This run uses the ASAP7 PDK with modified .lib files. The gates' delay, capacitance and power values were changed, so the results differ from those of the original ASAP7. The other PDK files (.lef, .gds, wire RC) are unchanged.

--- src/rtl/cursor_step_generator.sv ---
// Direction switch conditioner: 2-FF sync, per-bit debounce, opposing-pair cancel,
// and auto-repeating one-cycle step pulses that accelerate after ACCEL_STEPS repeats.
//   state  | meaning
//   IDLE   | no effective direction held, timer cleared
//   DELAY  | first step issued, waiting FIRST_DELAY for the first auto-repeat
//   REPEAT | auto-repeating at REPEAT_SLOW, then REPEAT_FAST once accelerated
module cursor_step_generator #(
    parameter int DEBOUNCE_CYCLES = 250000,
    parameter int FIRST_DELAY     = 6250000,
    parameter int REPEAT_SLOW     = 625000,
    parameter int REPEAT_FAST     = 125000,
    parameter int ACCEL_STEPS     = 32,
    parameter int CNT_W           = 24
) (
    input  logic       clk,
    input  logic       rst_n,
    input  logic       sw_up_raw,
    input  logic       sw_down_raw,
    input  logic       sw_left_raw,
    input  logic       sw_right_raw,
    output logic       step_up,
    output logic       step_down,
    output logic       step_left,
    output logic       step_right,
    output logic [3:0] held
);

    localparam logic [CNT_W-1:0] DEB_LAST  = CNT_W'(DEBOUNCE_CYCLES - 1);
    localparam logic [CNT_W-1:0] FIRST_M1  = CNT_W'(FIRST_DELAY - 1);
    localparam logic [CNT_W-1:0] SLOW_M1   = CNT_W'(REPEAT_SLOW - 1);
    localparam logic [CNT_W-1:0] FAST_M1   = CNT_W'(REPEAT_FAST - 1);
    localparam logic [CNT_W-1:0] ACCEL_MAX = CNT_W'(ACCEL_STEPS);

    typedef enum logic [1:0] {
        IDLE   = 2'd0,
        DELAY  = 2'd1,
        REPEAT = 2'd2
    } state_t;

    logic [3:0]       raw;
    logic [3:0]       sync1;
    logic [3:0]       sync2;
    logic [CNT_W-1:0] deb_cnt [4];
    logic [3:0]       eff;
    logic [3:0]       eff_prev;
    logic [3:0]       newly;

    state_t           state_q;
    state_t           state_d;
    logic [CNT_W-1:0] timer_q;
    logic [CNT_W-1:0] timer_d;
    logic [CNT_W-1:0] accel_q;
    logic [CNT_W-1:0] accel_d;
    logic [CNT_W-1:0] accel_inc;
    logic [3:0]       step_q;
    logic [3:0]       step_d;

    // Bit order everywhere is {up, down, left, right}.
    assign raw = {sw_up_raw, sw_down_raw, sw_left_raw, sw_right_raw};

    always_ff @(posedge clk) begin
        if (!rst_n) begin
            sync1 <= '0;
            sync2 <= '0;
        end else begin
            sync1 <= raw;
            sync2 <= sync1;
        end
    end

    always_ff @(posedge clk) begin
        for (int i = 0; i < 4; i++) begin
            if (!rst_n) begin
                deb_cnt[i] <= '0;
                held[i]    <= 1'b0;
            end else if (sync2[i] == held[i]) begin
                deb_cnt[i] <= '0;
            end else if (deb_cnt[i] == DEB_LAST) begin
                deb_cnt[i] <= '0;
                held[i]    <= ~held[i];
            end else begin
                deb_cnt[i] <= deb_cnt[i] + 1'b1;
            end
        end
    end

    // Opposing directions held together cancel each other out.
    assign eff = {held[3] & ~held[2], held[2] & ~held[3],
                  held[1] & ~held[0], held[0] & ~held[1]};
    assign newly = eff & ~eff_prev;

    always_ff @(posedge clk) begin
        if (!rst_n) begin
            eff_prev <= '0;
            state_q  <= IDLE;
            timer_q  <= '0;
            accel_q  <= '0;
            step_q   <= '0;
        end else begin
            eff_prev <= eff;
            state_q  <= state_d;
            timer_q  <= timer_d;
            accel_q  <= accel_d;
            step_q   <= step_d;
        end
    end

    always_comb begin
        state_d   = state_q;
        timer_d   = timer_q;
        accel_d   = accel_q;
        step_d    = '0;
        accel_inc = (accel_q >= ACCEL_MAX) ? accel_q : accel_q + 1'b1;

        if (eff == 4'b0000) begin
            state_d = IDLE;
            timer_d = '0;
        end else if (newly != 4'b0000 || state_q == IDLE) begin
            // A newly effective direction restarts timing; only it is pulsed.
            step_d  = newly;
            timer_d = FIRST_M1;
            accel_d = '0;
            state_d = DELAY;
        end else begin
            case (state_q)
                DELAY: begin
                    if (timer_q == '0) begin
                        step_d  = eff;
                        timer_d = SLOW_M1;
                        accel_d = CNT_W'(1);
                        state_d = REPEAT;
                    end else begin
                        timer_d = timer_q - 1'b1;
                    end
                end
                REPEAT: begin
                    if (timer_q == '0) begin
                        step_d  = eff;
                        accel_d = accel_inc;
                        timer_d = (accel_inc >= ACCEL_MAX) ? FAST_M1 : SLOW_M1;
                    end else begin
                        timer_d = timer_q - 1'b1;
                    end
                end
                default: begin
                    state_d = IDLE;
                    timer_d = '0;
                end
            endcase
        end
    end

    assign {step_up, step_down, step_left, step_right} = step_q;

endmodule

--- config.mk ---
export PLATFORM = asap7
export DESIGN_NAME = cursor_step_generator
export DESIGN_NICKNAME = d
export VERILOG_FILES = /design/src/rtl/cursor_step_generator.sv
export SDC_FILE = /design/constraint.sdc
export NUM_CORES = 1
export LEC_CHECK = 0
export ABC_AREA = 1
export BC_NLDM_LIB_FILES = /design/modified/asap7sc7p5t_AO_RVT_FF_nldm_211120.lib /design/modified/asap7sc7p5t_INVBUF_RVT_FF_nldm_220122.lib /design/modified/asap7sc7p5t_OA_RVT_FF_nldm_211120.lib /design/modified/asap7sc7p5t_SIMPLE_RVT_FF_nldm_211120.lib /design/modified/asap7sc7p5t_SEQ_RVT_FF_nldm_220123.lib
export BUFFER_PORTS_ARGS = -buffer_cell BUFx2_ASAP7_75t_R
export CORE_UTILIZATION = 55
export CORNER = BC
export CTS_CLUSTER_SIZE = 30
export DETAILED_ROUTE_END_ITERATION = 6
export GPL_ROUTABILITY_DRIVEN = 0
export PLACE_DENSITY = 0.82
export SYNTH_ARGS = -nofsm -noshare
export SYNTH_HDL_FRONTEND = slang
export SYNTH_SLANG_ARGS = --single-unit
--- constraint.sdc ---
# times in ps, capacitances in fF
create_clock -name clk -period 788 [get_ports clk]
set_input_delay 78.8 -clock clk [delete_from_list [all_inputs] [get_ports clk]]
set_output_delay 78.8 -clock clk [all_outputs]
set_load 1 [all_outputs]
--- asap7_excerpts/config.mk ---
# Excerpt of asap7/config.mk
# A value set with ?= is a default, which the design's own settings replace.
export DONT_USE_CELLS          = *x1p*_ASAP7* *xp*_ASAP7*
export DONT_USE_CELLS          += SDF* ICG*
export IO_PLACER_H             ?= M4
export IO_PLACER_V             ?= M5
export PLACE_DENSITY ?= 0.60
export MIN_ROUTING_LAYER       ?= M2
export MIN_CLK_ROUTING_LAYER   ?= M4
export MAX_ROUTING_LAYER       ?= M7
--- asap7_excerpts/tech.lef ---
# Excerpt of asap7/lef/asap7_tech_1x_201209.lef
LAYER M2
  TYPE ROUTING ;
  DIRECTION HORIZONTAL ;
  WIDTH 0.018 ;
  PITCH 0.045 0.036 ;
END M2
LAYER M3
  TYPE ROUTING ;
  DIRECTION VERTICAL ;
  PITCH 0.036 ;
  WIDTH 0.018 ;
END M3
LAYER M4
  TYPE ROUTING ;
  DIRECTION HORIZONTAL ;
  PITCH 0.048 ;
  WIDTH 0.024 ;
END M4
LAYER M5
  TYPE ROUTING ;
  DIRECTION VERTICAL ;
  PITCH 0.048 ;
  WIDTH 0.024 ;
END M5
LAYER M6
  TYPE ROUTING ;
  DIRECTION HORIZONTAL ;
  PITCH 0.064 ;
  WIDTH 0.032 ;
END M6
LAYER M7
  TYPE ROUTING ;
  DIRECTION VERTICAL ;
  PITCH 0.064 ;
  WIDTH 0.032 ;
  TYPE ROUTING ;
  DIRECTION VERTICAL ;
END M7
# Excerpt of asap7/lef/asap7sc7p5t_28_R_1x_220121a.lef
SITE asap7sc7p5t
  CLASS CORE ;
  SIZE 0.054 BY 0.270 ;
END asap7sc7p5t
--- asap7_excerpts/setRC.tcl ---
# Excerpt of asap7/setRC.tcl
# Resistance in kohm and capacitance in fF, per um of wire. Final timing uses extracted values instead.
set_layer_rc -layer M2 -resistance 4.62311E-02 -capacitance 1.84542E-01
set_layer_rc -layer M3 -resistance 3.63251E-02 -capacitance 1.53955E-01
set_layer_rc -layer M4 -resistance 2.03083E-02 -capacitance 1.89434E-01
set_layer_rc -layer M5 -resistance 1.93005E-02 -capacitance 1.71593E-01
set_layer_rc -layer M6 -resistance 1.18619E-02 -capacitance 1.76146E-01
set_layer_rc -layer M7 -resistance 1.25311E-02 -capacitance 1.47030E-01
set_wire_rc -signal -resistance 3.23151E-02 -capacitance 1.73323E-01
set_wire_rc -clock -resistance 5.13971E-02 -capacitance 1.44549E-01
--- asap7_excerpts/modified/cells.lib ---
/* modified .lib (not the original values) */
/* Excerpt of the modified library that the flow read. Cells: for some kinds of gate, the type with
   the most instances after synthesis of run 1. It also covers part of the worst setup path after
   layout of run 1. Delay tables are given for some arcs of that path, cut to the rows and columns
   near its slews and loads. The other tables are samples, cut to their first index points. All
   files have the units and conditions of the first. Everything else is left out. */
/* /design/modified/asap7sc7p5t_AO_RVT_FF_nldm_211120.lib (modified) */
library (asap7sc7p5t_AO_RVT_FF_nldm_211120) {
  delay_model : table_lookup;
  capacitive_load_unit (1,ff);
  leakage_power_unit : "1pW";
  time_unit : "1ps";
  voltage_unit : "1V";
  nom_voltage : 0.77;
  lu_table_template (delay_template_7x7_x1) {
    variable_1 : input_net_transition;
    variable_2 : total_output_net_capacitance;
  }
  cell (AOI21x1_ASAP7_75t_R) {
    area : 0.11664;
    leakage_power () {
      value : 152.698;
    }
    pin (Y) {
      direction : output;
      function : "(!A1 * !B) + (!A2 * !B)";
      timing () {
        related_pin : "A1";
        timing_sense : negative_unate;
        timing_type : combinational;
        cell_rise (delay_template_7x7_x1) {
          index_1 ("20, 40");
          index_2 ("0.36, 0.72, 1.44, 2.88");
          values ( \
            "9.34197, 10.8541, 13.5538, 18.3868", \
            "11.5042, 13.3877, 16.6423, 22.3313" \
          );
        }
      }
    }
    pin (A1) {
      direction : input;
      capacitance : 1.47535;
    }
    pin (A2) {
      direction : input;
      capacitance : 1.29683;
    }
    pin (B) {
      direction : input;
      capacitance : 1.47753;
    }
  }
}
/* /design/modified/asap7sc7p5t_INVBUF_RVT_FF_nldm_220122.lib (modified) */
library (asap7sc7p5t_INVBUF_RVT_FF_nldm_211120) {
  lu_table_template (delay_template_7x7_x1) {
    variable_1 : input_net_transition;
    variable_2 : total_output_net_capacitance;
  }
  cell (BUFx2_ASAP7_75t_R) {
    area : 0.0729;
    leakage_power () {
      value : 90.4577;
    }
    pin (Y) {
      direction : output;
      function : "A";
    }
    pin (A) {
      direction : input;
      capacitance : 0.767466;
    }
  }
  cell (BUFx3_ASAP7_75t_R) {
    area : 0.08748;
    pin (Y) {
      direction : output;
      function : "A";
      timing () {
        related_pin : "A";
        timing_sense : positive_unate;
        timing_type : combinational;
        cell_rise (delay_template_7x7_x1) {
          index_1 ("10, 20, 40");
          index_2 ("46.08, 92.16");
          values ( \
            "68.666, 120.77", \
            "72.1294, 124.227", \
            "76.8957, 128.982" \
          );
        }
      }
    }
    pin (A) {
      direction : input;
      capacitance : 0.922372;
    }
  }
  cell (INVx1_ASAP7_75t_R) {
    area : 0.04374;
    leakage_power () {
      value : 30.9854;
    }
    pin (Y) {
      direction : output;
      function : "!A";
      timing () {
        related_pin : "A";
        timing_sense : negative_unate;
        timing_type : combinational;
        cell_fall (delay_template_7x7_x1) {
          index_1 ("80, 160");
          index_2 ("1.44, 2.88");
          values ( \
            "19.169, 27.8644", \
            "23.9017, 35.569" \
          );
        }
      }
    }
    pin (A) {
      direction : input;
      capacitance : 0.936691;
    }
  }
}
/* /design/modified/asap7sc7p5t_OA_RVT_FF_nldm_211120.lib (modified) */
library (asap7sc7p5t_OA_RVT_FF_nldm_211120) {
  lu_table_template (delay_template_7x7_x1) {
    variable_1 : input_net_transition;
    variable_2 : total_output_net_capacitance;
  }
  cell (OAI21x1_ASAP7_75t_R) {
    area : 0.11664;
    leakage_power () {
      value : 167.582;
    }
    pin (Y) {
      direction : output;
      function : "(!A1 * !A2) + (!B)";
      timing () {
        related_pin : "A1";
        timing_sense : negative_unate;
        timing_type : combinational;
        cell_rise (delay_template_7x7_x1) {
          index_1 ("5, 10");
          index_2 ("0.72, 1.44");
          values ( \
            "8.61523, 10.7802", \
            "10.3164, 12.4474" \
          );
        }
      }
    }
    pin (A1) {
      direction : input;
      capacitance : 1.40031;
    }
    pin (A2) {
      direction : input;
      capacitance : 1.21918;
    }
    pin (B) {
      direction : input;
      capacitance : 1.55815;
    }
  }
}
/* /design/modified/asap7sc7p5t_SIMPLE_RVT_FF_nldm_211120.lib (modified) */
library (asap7sc7p5t_SIMPLE_RVT_FF_nldm_250407) {
  lu_table_template (delay_template_7x7) {
    variable_1 : input_net_transition;
    variable_2 : total_output_net_capacitance;
  }
  power_lut_template (power_template_7x7) {
    variable_1 : input_transition_time;
    variable_2 : total_output_net_capacitance;
  }
  cell (AND3x1_ASAP7_75t_R) {
    area : 0.08748;
    cell_leakage_power : 103.172;
    leakage_power () {
      value : 103.172;
    }
    pin (Y) {
      direction : output;
      function : "(A * B * C)";
      timing () {
        related_pin : "A";
        timing_sense : positive_unate;
        timing_type : combinational;
        cell_rise (delay_template_7x7) {
          index_1 ("5, 10");
          index_2 ("0.72, 1.44, 2.88");
          values ( \
            "23.5706, 27.4014, 33.9427", \
            "25.4497, 29.2592, 35.7904" \
          );
        }
      }
    }
    pin (A) {
      direction : input;
      capacitance : 0.75132;
    }
    pin (B) {
      direction : input;
      capacitance : 0.704314;
    }
    pin (C) {
      direction : input;
      capacitance : 0.74223;
    }
  }
  cell (NAND2x1_ASAP7_75t_R) {
    area : 0.08748;
    cell_leakage_power : 97.8506;
    leakage_power () {
      value : 97.8506;
    }
    pin (Y) {
      direction : output;
      function : "(!A) + (!B)";
      timing () {
        related_pin : "B";
        timing_sense : negative_unate;
        timing_type : combinational;
        cell_fall (delay_template_7x7) {
          index_1 ("20, 40, 80");
          index_2 ("2.88, 5.76, 11.52");
          values ( \
            "17.0033, 24.5696, 38.8804", \
            "21.3903, 31.2034, 46.4893", \
            "26.5268, 39.6532, 59.5652" \
          );
        }
      }
      internal_power () {
        related_pin : "B";
        rise_power (power_template_7x7) {
          index_1 ("5, 10, 20");
          index_2 ("0.72, 1.44, 2.88");
          values ( \
            "0.32892, 0.359616, 0.387702", \
            "0.299994, 0.326626, 0.357603", \
            "0.289768, 0.3057, 0.327075" \
          );
        }
      }
    }
    pin (A) {
      direction : input;
      capacitance : 1.30557;
    }
    pin (B) {
      direction : input;
      capacitance : 1.30747;
    }
  }
  cell (NOR2x1_ASAP7_75t_R) {
    area : 0.08748;
    cell_leakage_power : 82.5712;
    leakage_power () {
      value : 82.5712;
    }
    pin (Y) {
      direction : output;
      function : "(!A * !B)";
      timing () {
        related_pin : "B";
        timing_sense : negative_unate;
        timing_type : combinational;
        cell_fall (delay_template_7x7) {
          index_1 ("80, 160");
          index_2 ("0.72, 1.44");
          values ( \
            "18.7, 24.606", \
            "24.0904, 31.8767" \
          );
        }
      }
    }
    pin (A) {
      direction : input;
      capacitance : 1.05676;
    }
    pin (B) {
      direction : input;
      capacitance : 1.07106;
    }
  }
  cell (OR2x2_ASAP7_75t_R) {
    area : 0.08748;
    pin (Y) {
      direction : output;
      function : "(A) + (B)";
      timing () {
        related_pin : "A";
        timing_sense : positive_unate;
        timing_type : combinational;
        cell_rise (delay_template_7x7) {
          index_1 ("40, 80, 160, 320");
          index_2 ("1.44, 2.88");
          values ( \
            "20.052, 22.1362", \
            "25.0018, 27.1969", \
            "31.4595, 33.8466", \
            "39.8649, 42.58" \
          );
        }
      }
    }
    pin (A) {
      direction : input;
      capacitance : 0.734872;
    }
    pin (B) {
      direction : input;
      capacitance : 0.732214;
    }
  }
  cell (OR4x1_ASAP7_75t_R) {
    area : 0.10206;
    cell_leakage_power : 79.2165;
    leakage_power () {
      value : 79.2165;
    }
    pin (Y) {
      direction : output;
      function : "(A) + (B) + (C) + (D)";
      internal_power () {
        related_pin : "D";
        rise_power (power_template_7x7) {
          index_1 ("5, 10, 20");
          index_2 ("0.72, 1.44, 2.88");
          values ( \
            "0.312288, 0.322456, 0.33174", \
            "0.309583, 0.319919, 0.328465", \
            "0.306128, 0.313366, 0.321875" \
          );
        }
      }
    }
    pin (A) {
      direction : input;
      capacitance : 0.84087;
    }
    pin (B) {
      direction : input;
      capacitance : 0.785466;
    }
    pin (C) {
      direction : input;
      capacitance : 0.783788;
    }
    pin (D) {
      direction : input;
      capacitance : 0.806967;
    }
  }
  cell (XOR2x2_ASAP7_75t_R) {
    area : 0.16038;
    cell_leakage_power : 164.029;
    leakage_power () {
      value : 164.029;
    }
    pin (Y) {
      direction : output;
      function : "(A * !B) + (!A * B)";
      timing () {
        related_pin : "A";
        timing_sense : non_unate;
        timing_type : combinational;
        cell_rise (delay_template_7x7) {
          index_1 ("5, 10");
          index_2 ("1.44, 2.88");
          values ( \
            "19.2461, 21.4001", \
            "20.4687, 22.6261" \
          );
        }
      }
    }
    pin (A) {
      direction : input;
      capacitance : 1.1452;
    }
    pin (B) {
      direction : input;
      capacitance : 1.244;
    }
  }
}
/* /design/modified/asap7sc7p5t_SEQ_RVT_FF_nldm_220123.lib (modified) */
library (asap7sc7p5t_SEQ_RVT_FF_nldm_220123) {
  lu_table_template (delay_template_7x7) {
    variable_1 : input_net_transition;
    variable_2 : total_output_net_capacitance;
  }
  power_lut_template (passive_power_template_7x1) {
    variable_1 : input_transition_time;
  }
  cell (DFFHQNx1_ASAP7_75t_R) {
    area : 0.2916;
    leakage_power () {
      value : 182.345;
    }
    pin (QN) {
      direction : output;
      function : "IQN";
      timing () {
        related_pin : "CLK";
        timing_sense : non_unate;
        timing_type : rising_edge;
        cell_rise (delay_template_7x7) {
          index_1 ("10, 20");
          index_2 ("2.88, 5.76, 11.52");
          values ( \
            "40.5464, 48.9526, 63.6462", \
            "42.937, 51.3257, 66.0061" \
          );
        }
      }
    }
    pin (CLK) {
      direction : input;
      capacitance : 0.54811;
      internal_power () {
        when : "(!D * !QN)";
        fall_power (passive_power_template_7x1) {
          index_1 ("5, 10, 20");
          values ( \
            "1.06571, 1.05711, 1.04945" \
          );
        }
      }
    }
    pin (D) {
      direction : input;
      capacitance : 0.652417;
    }
    ff (IQN,IQNN) {
      clocked_on : "CLK";
      next_state : "!D";
    }
  }
}
The following results are with the modified .lib, not the original.
### Yosys cells after proc, flatten, opt, wreduce, memory -nomap -nowiden

Memory sizes are Yosys's and may differ from the RTL's.
Index checks and enable logic that the tools add are counted.

| word-level totals | value |
|---|---|
| logic and storage cells | 154 |
| input bits | 6 |
| memories kept | 1 |
| memory bits (read-only) | 0 |
| bits in registers | 70 |
| bits in writable memories | 96 |
| bits in latches | 0 |
| output and inout bits | 8 |

| operators by class | value |
|---|---|
| reduce and logical (&&, ||, !) cells | 16 |
| shifts and indexed selects | 0 |
| muxes and demuxes | 73 |
| $add $sub $neg | 6 |
| bitwise logic cells | 29 |
| $mul | 0 |
| eq/ne operators | 14 |
| div/mod/pow operators | 0 |
| $lt $le $gt $ge | 2 |

Memories:

| memory | depth | width | read ports | clocked after Yosys merged registers in | write ports | RTL line | RTL |
|---|---|---|---|---|---|---|---|
| deb_cnt | 4 | 24 | 4 | 0 | 4 | 43 | `logic [CNT_W-1:0] deb_cnt [4];` |

Operator list:

| operator | count |
|---|---|
| $mux W24 | 18 |
| $add A24 B1 Y24 const B | 5 |
| $eq A24 B18 Y1 const B | 4 |
| $pmux W24 S2 | 2 |
| $ge A24 B6 Y1 const B | 2 |
| $mux W1 | 46 |
| $logic_not A24 Y1 | 1 |
| $sub A24 B1 Y24 const B | 1 |
| $mux W23 | 1 |
| $mux W20 | 1 |
| $mux W4 | 3 |
| $or A1 B1 Y1 | 12 |
| $reduce_and A2 Y1 | 6 |
| $not A1 Y1 | 11 |
| $ne A3 B3 Y1 const B | 2 |
| $and A1 B1 Y1 | 4 |
| $and A4 B4 Y4 | 1 |
| $eq A1 B1 Y1 | 4 |
| $logic_not A4 Y1 | 1 |
| $ne A2 B2 Y1 const B | 2 |
| $not A4 Y4 | 1 |
| $pmux W2 S2 | 1 |
| $reduce_and A4 Y1 | 1 |
| $reduce_bool A4 Y1 | 1 |
| 8 further kinds | 9 |

### Logic depth before layout (Yosys ltp)

Gate-level depths: netlist of run 1.
An unclocked memory read counts as a cell.

| depth | value |
|---|---|
| depth in word-level cells | 8 |
| gate-level depth with buffers | 12 |
| depth with buffers taken out | 10 |

### Least setup slack after synthesis of run 1

No wires, ideal clock.

| timing | value |
|---|---|
| path kind | register -> register |
| start | register held[0] |
| end | register accel_q[2] |
| stages on the path, launching flop included | 12 |
| setup slack | 481.0 ps |
| arrival time | 295.3 ps |
| path through | DFFHQNx1 > INVx3 > NOR2x2 > NAND2x1 > NAND2x1 > BUFx3 > OR3x1 > OAI21x1 > AOI21x1 > BUFx6f > NAND2x2 > AOI21x1 |

| between the ends | value |
|---|---|
| longest elaborated chain between the ends | 7 |

RTL lines:

| item | RTL line | RTL |
|---|---|---|
| from (decl) | 25 | `output logic [3:0] held` |
| from (signal, indexed assignment) | 80 | `held[i] <= ~held[i];` |
| $not A1 Y1 | 89 | `held[1] & ~held[0], held[0] & ~held[1]};` |
| $and A1 B1 Y1 | 89 |  |
| $and A4 B4 Y4 | 90 | `assign newly = eff & ~eff_prev;` |
| $reduce_bool A4 Y1 | 118 | `end else if (newly != 4'b0000 \|\| state_q == IDLE) begin` |
| $logic_or A1 B1 Y1 | 118 |  |
| $ne A3 B3 Y1 (no source line) / $reduce_bool A3 Y1 (equally long branches) | - |  |
| $reduce_and A4 Y1 (no source line) | - |  |
| to (signal assigned) | 103 | `accel_q <= accel_d;` |
| to (decl) | 52 | `logic [CNT_W-1:0] accel_q;` |

Several ways; a longest one is shown, not always the timed one.
A chain may end at the register's enable or synchronous reset.

### Worst setup path in the final report of run 1

| timing | value |
|---|---|
| start | register held[3] |
| end | register accel_q[4] |

| between the ends | value |
|---|---|
| longest elaborated chain between the ends | 7 |

RTL lines:

| item | RTL line | RTL |
|---|---|---|
| $not A1 Y1 | 88 | `assign eff = {held[3] & ~held[2], held[2] & ~held[3],` |
| $and A1 B1 Y1 | 88 |  |
| $and A4 B4 Y4 | 90 |  |
| $reduce_bool A4 Y1 | 118 |  |
| $logic_or A1 B1 Y1 | 118 |  |
| $ne A3 B3 Y1 (no source line) / $reduce_bool A3 Y1 (equally long branches) | - |  |
| $reduce_and A4 Y1 (no source line) | - |  |

Several ways; a longest one is shown, not always the timed one.

### The excerpt's cells in the synthesized netlist of run 1

Cells by type:

| cell type | count | area (um2) |
|---|---|---|
| DFFHQNx1 | 166 | 48.406 |
| INVx1 | 133 | 5.817 |
| NAND2x1 | 113 | 9.885 |
| OR4x1 | 86 | 8.777 |
| NOR2x1 | 81 | 7.086 |
| OAI21x1 | 69 | 8.048 |
| AOI21x1 | 64 | 7.465 |
| AND3x1 | 52 | 4.549 |
| OR2x2 | 39 | 3.412 |
| BUFx2 | 29 | 2.114 |
| XOR2x2 | 24 | 3.849 |
| BUFx3 | 3 | 0.262 |
| types not in the excerpt (14) | 123 | 13.661 |
| all cells | 982 | 123.332 |

### Worst setup path after layout of run 1, arc by arc

Extracted parasitics: loads include the wires, and delays are computed at the effective capacitance, not at the whole load.

| launch | value |
|---|---|
| path kind | register -> register |
| launch clock arrival | 90.9 ps |

Arcs:

| cell type | pins | transitions | wire delay to the input (ps) | slew at the input (ps) | fanout | load (fF) | cell delay (ps) |
|---|---|---|---|---|---|---|---|
| DFFHQNx1 | CLK to QN | rise to rise | 0.0 | 18.3 | 3 | 5.29 | 49.3 |
| INVx2 | A to Y | rise to fall | 0.4 | 37.4 | 3 | 4.47 | 17.6 |
| NOR2x2 | B to Y | fall to rise | 0.3 | 23.7 | 3 | 3.38 | 17.7 |
| NAND2x1 | B to Y | rise to fall | 0.2 | 23.1 | 2 | 2.92 | 17.7 |
| NAND2x1 | A to Y | fall to rise | 0.3 | 23.8 | 20 | 19.05 | 76.0 |
| OR2x2 | A to Y | rise to rise | 1.7 | 152.5 | 2 | 1.83 | 31.5 |
| AO21x1 | B to Y | rise to rise | 0.2 | 10.9 | 10 | 11.25 | 45.3 |
| INVx1 | A to Y | rise to fall | 1.0 | 82.5 | 2 | 2.45 | 25.4 |
| AOI21x1 | A1 to Y | fall to rise | 0.1 | 34.0 | 1 | 0.99 | 13.8 |
| BUFx3 | A to Y | rise to rise | 0.1 | 19.3 | 24 | 47.97 | 67.7 |
| NOR2x1 | B to Y | rise to fall | 9.3 | 140.7 | 1 | 1.15 | 27.1 |
| NOR2x1 | A to Y | fall to rise | 0.1 | 35.8 | 1 | 0.74 | 15.1 |

| at the end point | value |
|---|---|
| arrival time | 508.7 ps |
| required time | 867.0 ps |
| setup slack | 358.3 ps |

The following results are with the modified .lib, not the original.
==> flow_summary.ini, run 1 <==
[synth]
synth_common_cells = DFFHQNx1, INVx1, NAND2x1, OR4x1, NOR2x1
syn-cell-area_um2 = 123
ys_top_cells_by_area = DFFHQNx1, NAND2x1, OR4x1, OAI21x1, AOI21x1
synth_ff_type = DFFHQNx1
synthCells = 982
synth_area_per_cell_um2 = 0.126
async_flop_share = 0
yosysTopAreaCellShare = 0.392
ys_seq_elements = 166
syn-num-nets = 988
ys_warn_count = 1
seq_area_frac_synth = 0.392
synth_top_area_cell = DFFHQNx1
yosysMostFrequentCell = DFFHQNx1
ys_types = 26

[die]
fp.dieH_um = 17.0
dieArea_um2 = 288
ios = 14
die_w_um = 17.0
num_rows = 55
core_area_um2 = 221
initial_utilization = 0.557

[clocking]
cts.clk_slew.worst_paths_ps = 19
ctsResizeCount = 0
clkSinkCount = 166
hold_buffers = 0
cts.path.max_buffers = 2
postCtsSetupBuffers = 0
cts_tree = built
numCtsBuffers = 17
cts.htree.levels = 4
root_buffer = BUFx4
clkLatencyLatePin_ps = 93

[critical_path]
cp_slowest_cell = NAND2x1
worstSetupEndpointType = flip-flop
r2r_start = held[3]$_SDFFE_PN0P_
required_ps = 867
path_class = flip-flop to flip-flop
critPathLaunchType = flip-flop
cp_cell_sequence = INVx2 -> NOR2x2 -> NAND2x1 -> NAND2x1 -> OR2x2 -> AO21x1 -> INVx1 -> AOI21x1 -> BUFx3 -> NOR2x1 -> NOR2x1
worstReg2RegEnd = accel_q[4]$_SDFFE_PN0P_
arrival_ps = 509
slowest_delay_ps = 76
reg2reg_depth = 11
reg2reg_setup_slack_ps = 358
crit_fanout = 24

[timing]
rsz0062_at_grt = false
final_hold_viol_count = 0
fin_crit_ps = 430
tns_ps = 0
worstMarginPinSlew_ps = 203
clock-skew-final_ps = 7.73
timing.final.crit_share = 0.545
finalSetupViolCount = 0
max_clock_freq_mhz = 2330
slew-limit-headroom = 0.366
finalMaxSlewViolations = 0
setup_ws_ps = 358

[detailed_routing]
first_iter_violations = 179
wl_m3_um = 941
ant_nets = 0
m4_length_um = 116
wl_um = 1830
vias_per_cell = 7.01
num_vias = 7756
avgRoutedWirePerCell_um = 1.65
routedLengthm2_um = 743
drtPass1Iterations = 4
drc = 0

[power_and_ir_drop]
p_int_w = 0.000744
pwr-share-clk = 0.472
combPwrFrac = 0.010
p_seq_frac = 0.517
swShare = 0.168
cellPowerDensity_nw_per_um2 = 6800
switching_power_w = 0.000150
ir_worst_vdd_v = 0.00242
leakagePower_nw = 109

[global_route]
grt_pass1_vias = 7246
grt_max_degree = 37
grt_pass1_wl_um = 3120
grt_busiest_layer = M2
grtUsagem3 = 0.165
grtUsageTotal = 0.0801
globalRouteOverflowTotal = 0
grt.m2_usage = 0.184
use_m4 = 0.0210

[cells_and_area]
fillers = 1084
n_antenna_cell = 0
stdcell_count = 1106
area_growth_pct = 6.58
nNetsFinal = 989
drive_gt1_frac = 0.177

[hold_path]
hp-class = input port to flip-flop
min_from = sw_left_raw
hold_end = sync1[1]$_SDFF_PN0_
min_path_cells = 2

[flow_run]
max-cap-violations = 0

[place]
portBuffers = 13
placed_cells = 1074
place_ws_ps = 354
dp_hpwl_um = 1310

[status]
status = complete, no violations
[worst max path at each step]
stage / depth (start not counted) / slack (ps) / endpoint / start
3_5_place_dp: 7 / 354 / deb_cnt[3][23]$_SDFF_PN0_ / rst_n
5_1_grt: 11 / 340 / accel_q[4]$_SDFFE_PN0P_ / held[3]$_SDFFE_PN0P_
4_1_cts: 11 / 360 / accel_q[4]$_SDFFE_PN0P_ / held[3]$_SDFFE_PN0P_
6_report: 11 / 358 / accel_q[4]$_SDFFE_PN0P_ / held[3]$_SDFFE_PN0P_
3_3_place_gp: 10 / 337 / timer_q[19]$_SDFF_PP0_ / held[0]$_SDFFE_PN0P_
2_1_floorplan: 11 / 481 / accel_q[2]$_SDFFE_PN0P_ / held[0]$_SDFFE_PN0P_
[power groups by stage]
stage	clock network, W	registers [W]	logic [W]
after CTS	0.000425	0.000463	0.00000941
after floorplan	0	0.000481	0.00000857
after global routing	0.000434	0.000462	0.00000976
after detailed placement	0	0.000481	0.00000937
final	0.000422	0.000463	0.00000934
after global placement	0	0.000481	0.00000933
[area by class of cell]
type,count,area (um2),area share
tap,110,3.21,0.0244
multi-input combinational,645,66.2,0.504
sequential,166,48.4,0.368
clock inverter,5,0.408,0.00311
clock buffer,27,5.86,0.0446
timing repair buffer,16,1.27,0.00965
inverter,137,6.08,0.0463
[metal layers]
| metal | up-vias | share of wire |
|---|---|---|
| M5 | 0 | 0.015 |
| M3 | 243 | 0.51 |
| M4 | 27 | 0.063 |
| M1 | 3281 | - |
| M6 | 0 | 0 |
| M7 | - | 0 |
| M2 | 4205 | 0.41 |
[cells in the final DEF, fill, tap and decap left out, types with 2 or more instances in the layout]
cell        n
NOR3x1      3
AND3x1     52
BUFx10     16
BUFx2      14
AND2x2     16
BUFx8       2
OR3x1      10
INVx2       6
AOI21x1    64
OA21x2     15
BUFx3       2
INVx1     132
OR2x2      39
NOR2x1     81
XOR2x2     24
NAND2x1   113
AO21x1     17
BUFx6f      2
XNOR2x2    10
OAI21x1    69
OR4x1      86
INVx3       2
BUFx16f     6
OA211x2     5
OR5x1      27
NAND2x2    10
NOR2x2      4
DFFHQNx1  166
[state kept, by name (all words and copies together) (netlist names)]
name      count
accel_q      24
sync1         4
held          4
state_q       2
timer_q      24
sync2         4
step_q        4
eff_prev      4
deb_cnt      96
[critical path: cells and delay by family (launching register included)]
family,cells,cell delay [ps]
AO/OA/AOI/OAI,2,59
buffers and inverters,3,111
flip-flops,1,49
AND/OR/NAND/NOR,6,185
[metrics by stage]
step / hold slack [ps] / power [W] / util / cell area, um2
after floorplan: 33.6 / 0.000489 / - / 123
final: 6.64 / 0.000894 / 0.594 / 131
after CTS: 4.45 / 0.000897 / 0.594 / 131
after global placement: 33.9 / 0.000490 / 0.565 / 125
after detailed placement: 33.9 / 0.000490 / 0.566 / 125
after global routing: 2.43 / 0.000906 / 0.594 / 131
[kinds of logic (layout without fill, tap and decap cells)]
family                    after synthesis  after routing  synth area share
AOI/OAI and AO/OA                     170            170             0.155
xor gates and xnor gates               34             34            0.0442
buffers and inverters                 171            185            0.0706
DFF                                   166            166             0.392
and+or+nand+nor                       441            441             0.338
Power figures use the tool's default switching activity.
==> inputs of run 2 (changes only) <==
--- a/config.mk
+++ b/config.mk
@@ -5,7 +5,7 @@
 export SDC_FILE = /design/constraint.sdc
 export NUM_CORES = 1
 export LEC_CHECK = 0
-export ABC_AREA = 1
+export ABC_AREA = 0
 export BC_NLDM_LIB_FILES = /design/modified/asap7sc7p5t_AO_RVT_FF_nldm_211120.lib /design/modified/asap7sc7p5t_INVBUF_RVT_FF_nldm_220122.lib /design/modified/asap7sc7p5t_OA_RVT_FF_nldm_211120.lib /design/modified/asap7sc7p5t_SIMPLE_RVT_FF_nldm_211120.lib /design/modified/asap7sc7p5t_SEQ_RVT_FF_nldm_220123.lib
 export BUFFER_PORTS_ARGS = -buffer_cell BUFx2_ASAP7_75t_R
 export CORE_UTILIZATION = 55
@@ -13,7 +13,7 @@
 export CTS_CLUSTER_SIZE = 30
 export DETAILED_ROUTE_END_ITERATION = 6
 export GPL_ROUTABILITY_DRIVEN = 0
-export PLACE_DENSITY = 0.82
+export PLACE_DENSITY = 0.85
 export SYNTH_ARGS = -nofsm -noshare
 export SYNTH_HDL_FRONTEND = slang
 export SYNTH_SLANG_ARGS = --single-unit
==> constraint.sdc (replaced) <==
# times in ps, capacitances in fF
create_clock -name clk -period 394 [get_ports clk]
set_input_delay 39.4 -clock clk [delete_from_list [all_inputs] [get_ports clk]]
set_output_delay 39.4 -clock clk [all_outputs]
set_load 1 [all_outputs]
The following results are with the modified .lib, not the original.
==> flow_summary.ini, run 2 <==
[die]
die_w_um = 15.7
dieArea_um2 = 245
core_area_um2 = 184
fp.dieH_um = 15.7
initial_utilization = 0.559
num_rows = 50
ios = 14

[synth]
synth_top_area_cell = DFFHQNx1
syn-num-nets = 724
ys_warn_count = 1
ys_types = 32
ys_top_cells_by_area = DFFHQNx1, AND3x1, NAND2x1, AND2x2, XOR2x2
synth_area_per_cell_um2 = 0.143
async_flop_share = 0
synthCells = 718
synth_common_cells = DFFHQNx1, AND3x1, NAND2x1, AND2x2, OR3x1
syn-cell-area_um2 = 103
seq_area_frac_synth = 0.472
ys_seq_elements = 166
yosysMostFrequentCell = DFFHQNx1
synth_ff_type = DFFHQNx1
yosysTopAreaCellShare = 0.472

[critical_path]
reg2reg_setup_slack_ps = 32
critPathLaunchType = flip-flop
r2r_start = timer_q[3]$_SDFF_PP0_
cp-endpoint = accel_q[12]$_SDFFE_PN0P_
worstSetupEndpointType = flip-flop
reg2reg_depth = 7
path_class = flip-flop to flip-flop
crit_start = timer_q[3]$_SDFF_PP0_
crit_fanout = 19
worstReg2RegEnd = accel_q[12]$_SDFFE_PN0P_
arrival_ps = 436
required_ps = 469

[cells_and_area]
final_common_cell = DFFHQNx1
max_flop_register = deb_cnt
stdcell_area_um2 = 112
fillers = 835
final_cell_mix = DFFHQNx1, AND3x1, NAND2x1, AND2x2, OR3x1
reg_top3 = deb_cnt: 96 flops, accel_q: 24 flops, timer_q: 24 flops
drive_gt1_frac = 0.297
n_antenna_cell = 0
largest_reg_flops = 96
area_growth_pct = 8.91
nNetsFinal = 754
stdcell_count = 861

[place]
portBuffers = 13
placed_area_um2 = 106
dp_hpwl_um = 1110
placed_cells = 819

[timing]
slew-limit-headroom = 0.609
finalMaxSlewViolations = 0
tns_ps = 0
final_hold_viol_count = 0
fin_crit_ps = 362
max_clock_freq_mhz = 2760
worstMarginPinSlew_ps = 125
clock-skew-final_ps = 6.06
finalSetupViolCount = 0
timing.final.crit_share = 0.918
rsz0062_at_grt = false

[global_route]
grt_pass1_wl_um = 2590
globalRouteOverflowTotal = 0
grt_pass1_vias = 5975
grt_max_degree = 30
grtUsageTotal = 0.0779

[detailed_routing]
first_iter_violations = 142
wl_m3_um = 797
drc = 0
avgRoutedWirePerCell_um = 1.78
wl_um = 1530
num_vias = 6297
ant_nets = 0
m4_length_um = 87
routedLengthm2_um = 625
vias_per_cell = 7.31
drtPass1Iterations = 4

[clocking]
hold_buffers = 8
root_buffer = BUFx4
numCtsBuffers = 17
cts.path.max_buffers = 2
cts.clk_slew.worst_paths_ps = 17
cts_tree = built
cts.htree.levels = 4
ctsResizeCount = 0
clkLatencyLatePin_ps = 91
clkSinkCount = 166
postCtsSetupBuffers = 0

[power_and_ir_drop]
swShare = 0.166
switching_power_w = 0.000280
p_int_w = 0.00140
cellPowerDensity_nw_per_um2 = 15100
p_seq_frac = 0.551
combPwrFrac = 0.011
ir_worst_vdd_v = 0.00474
pwr-share-clk = 0.438
leakagePower_nw = 96.5

[status]
status = complete, no violations

[hold_path]
hp-class = input port to flip-flop
min_from = sw_up_raw

[flow_run]
max-cap-violations = 0
## run 2: layer usage
layer / global-route usage / part of all wire
M7: 0 / 0
M6: 0 / 0
M5: 0.0199 / 0.014
M4: 0.0198 / 0.057
M3: 0.162 / 0.52
M2: 0.176 / 0.41
## run 2: area by class of cell
| cell class | count | area [um2] | share of cell area |
|---|---|---|---|
| multi-input cells | 504 | 51.5 | 0.460 |
| well taps | 100 | 2.92 | 0.0261 |
| clock buffers | 27 | 5.02 | 0.0449 |
| flip-flops and latches | 166 | 48.4 | 0.433 |
| repair buffers | 29 | 2.26 | 0.0202 |
| inverters | 30 | 1.31 | 0.0117 |
| clock inverters | 5 | 0.408 | 0.00365 |
## run 2: cells by family after synthesis
group,after synthesis,share of synthesized area
compound gates,80,0.0881
xor+xnor,42,0.0656
flops,166,0.472
buf+inv,48,0.0270
simple gates,382,0.348
## run 2: worst min path at each step
stage / endpoint / cells past startpoint
6_report: sync1[3]$_SDFF_PN0_ / 4
5_1_grt: sync1[3]$_SDFF_PN0_ / 4
4_1_cts: sync1[0]$_SDFF_PN0_ / 4
3_3_place_gp: timer_q[23]$_SDFF_PP0_ / 1
2_1_floorplan: timer_q[23]$_SDFF_PP0_ / 1
3_5_place_dp: sync2[3]$_SDFF_PN0_ / 1
## run 2: power groups by stage
stage / clock (W) / combinational, W / sequential [W]
floorplan: 0 / 0.0000135 / 0.000962
CTS: 0.000743 / 0.0000177 / 0.000928
global placement: 0 / 0.0000152 / 0.000962
detailed placement: 0 / 0.0000154 / 0.000962
finish: 0.000738 / 0.0000183 / 0.000927
global route: 0.000761 / 0.0000190 / 0.000926
## run 2: per-stage QoR
stage | util | hold slack, ps | setup slack [ps] | power [W]
6_report | 0.608 | 6.63 | 32.3 | 0.00168
5_1_grt | 0.608 | 3.33 | 22.7 | 0.00171
4_1_cts | 0.608 | 0.513 | 35.3 | 0.00169
3_5_place_dp | 0.575 | 34.1 | 45.1 | 0.000978
3_3_place_gp | 0.575 | 33.8 | 53.2 | 0.000977
2_1_floorplan | - | 32.8 | 80.5 | 0.000975
## run 2: critical path: stages (launching register included)
cell	delay, ps
DFFHQNx1	45
AND5x2	50
AND5x2	59
NAND3x1	65
AO211x2	46
OAI21x1	11
BUFx3	45
NOR2x1	18
==> inputs of run 3 (changes only) <==
--- a/config.mk
+++ b/config.mk
@@ -13,7 +13,7 @@
 export CTS_CLUSTER_SIZE = 30
 export DETAILED_ROUTE_END_ITERATION = 6
 export GPL_ROUTABILITY_DRIVEN = 0
-export PLACE_DENSITY = 0.85
+export PLACE_DENSITY = 0.73
 export SYNTH_ARGS = -nofsm -noshare
 export SYNTH_HDL_FRONTEND = slang
 export SYNTH_SLANG_ARGS = --single-unit
The following results are with the modified .lib, not the original.
==> flow_summary.ini, run 3 (synthesized netlist as in run 2, its figures left out) <==
[status]
status = complete, no violations

[cells_and_area]
drive_gt1_frac = 0.299
final_cell_mix = DFFHQNx1, AND3x1, NAND2x1, AND2x2, OR3x1
largest_reg_flops = 96
area_growth_pct = 9.09
final_common_cell = DFFHQNx1
nNetsFinal = 756
stdcell_count = 863
max_flop_register = deb_cnt
fillers = 930
n_antenna_cell = 0
reg_top3 = deb_cnt: 96 flops, accel_q: 24 flops, timer_q: 24 flops

[critical_path]
required_ps = 472
reg2reg_setup_slack_ps = 58
cp_cell_sequence = AND5x2 -> AND5x2 -> NAND3x1 -> AO211x2 -> OAI21x1 -> BUFx6f -> NOR2x1
r2r_start = timer_q[3]$_SDFF_PP0_
reg2reg_depth = 7
worstSetupEndpointType = flip-flop
path_common_cell = AND5x2
critPathLaunchType = flip-flop
slowest_delay_ps = 61
path_class = flip-flop to flip-flop
crit_fanout = 11
arrival_ps = 415
cp_slowest_cell = AND5x2
worstReg2RegEnd = accel_q[21]$_SDFFE_PN0P_

[hold_path]
hp-class = input port to flip-flop
min_from = sw_left_raw
hold_end = sync1[1]$_SDFF_PN0_
min_path_cells = 4

[die]
initial_utilization = 0.559
dieArea_um2 = 245
fp.dieH_um = 15.7
num_rows = 50
core_area_um2 = 184
die_w_um = 15.7
ios = 14

[clocking]
postCtsSetupBuffers = 0
clkSinkCount = 166
cts_tree = built
root_buffer = BUFx4
numCtsBuffers = 17
clkLatencyLatePin_ps = 93
cts.htree.levels = 4
cts.clk_slew.worst_paths_ps = 17
cts.path.max_buffers = 2

[timing]
tns_ps = 0
slew-limit-headroom = 0.568
final_hold_viol_count = 0
timing.final.crit_share = 0.853
rsz0062_at_grt = false
fin_crit_ps = 336
clock-skew-final_ps = 6.92
worstMarginPinSlew_ps = 138
setup_ws_ps = 57.8
timing.hold.ws_ps = 4.46
max_clock_freq_mhz = 2970
finalMaxSlewViolations = 0
finalSetupViolCount = 0

[place]
place_ws_ps = 65.5
portBuffers = 13
dp_hpwl_um = 1080
placed_cells = 820

[power_and_ir_drop]
ir_worst_vdd_v = 0.00512
cellPowerDensity_nw_per_um2 = 15100
leakagePower_nw = 96.6

[detailed_routing]
wl_um = 1540
avgRoutedWirePerCell_um = 1.79
drc = 0
vias_per_cell = 7.24
drtPass1Iterations = 4
ant_nets = 0
num_vias = 6244
first_iter_violations = 166

[global_route]
grt_pass1_vias = 6071
grt_max_degree = 25
globalRouteOverflowTotal = 0
grt_pass1_wl_um = 2650
grtUsageTotal = 0.0797

[flow_run]
max-cap-violations = 0
## run 3: critical path, delay by kind of cell (launching register included)
family,cells,cell delay (ps)
AOI/OAI and AO/OA,2,73
buffers and inverters,1,40
DFF,1,45
and+or+nand+nor,4,161
## run 3: per-layer routing
metal  wire [um]  vias up  global-route usage  share of wire
M3           785      198               0.162           0.51
M4            80       34              0.0229          0.052
M5            27        0              0.0216          0.018
M7             0        -                   0              0
M1             -     2588                   -              -
M6             0        0                   0              0
M2           647     3424               0.181           0.42
## run 3: layout make-up
type	instances	area (um2)	area share
multi-input cells	504	51.5	0.460
inverters	30	1.31	0.0117
flip-flops and latches	166	48.4	0.432
clock inverters	6	0.408	0.00365
clock buffers	26	5.04	0.0451
well taps	100	2.92	0.0260
repair buffers	31	2.42	0.0216
## run 3: how the worst max path moves through the flow
stage | from | end
finish | timer_q[3]$_SDFF_PP0_ | accel_q[21]$_SDFFE_PN0P_
global route | timer_q[3]$_SDFF_PP0_ | accel_q[21]$_SDFFE_PN0P_
CTS | timer_q[3]$_SDFF_PP0_ | accel_q[5]$_SDFFE_PN0P_
detailed placement | timer_q[3]$_SDFF_PP0_ | accel_q[5]$_SDFFE_PN0P_
global placement | timer_q[3]$_SDFF_PP0_ | accel_q[5]$_SDFFE_PN0P_
floorplan | timer_q[3]$_SDFF_PP0_ | accel_q[3]$_SDFFE_PN0P_
## run 3: report_power, final
group	total, W	switching (W)	internal (W)
Sequential	0.000927	0.00000191	0.000925
Clock	0.000746	0.000271	0.000475
Combinational	0.0000188	0.00000955	0.00000923
## run 3: timing repair
| action | in CTS | in global routing |
|---|---|---|
| hold buffers | 11 | 0 |
| hold endpoints to repair | 10 | 0 |
| gates resized for setup | 0 | 0 |
## run 3: stage by stage
| step | util | power, W | instance area [um2] |
|---|---|---|---|
| 6_report | 0.610 | 0.00169 | 112 |
| 5_1_grt | 0.610 | 0.00172 | 112 |
| 4_1_cts | 0.610 | 0.00170 | 112 |
| 3_5_place_dp | 0.575 | 0.000978 | 106 |
| 3_3_place_gp | 0.575 | 0.000978 | 106 |
| 2_1_floorplan | - | 0.000975 | 103 |
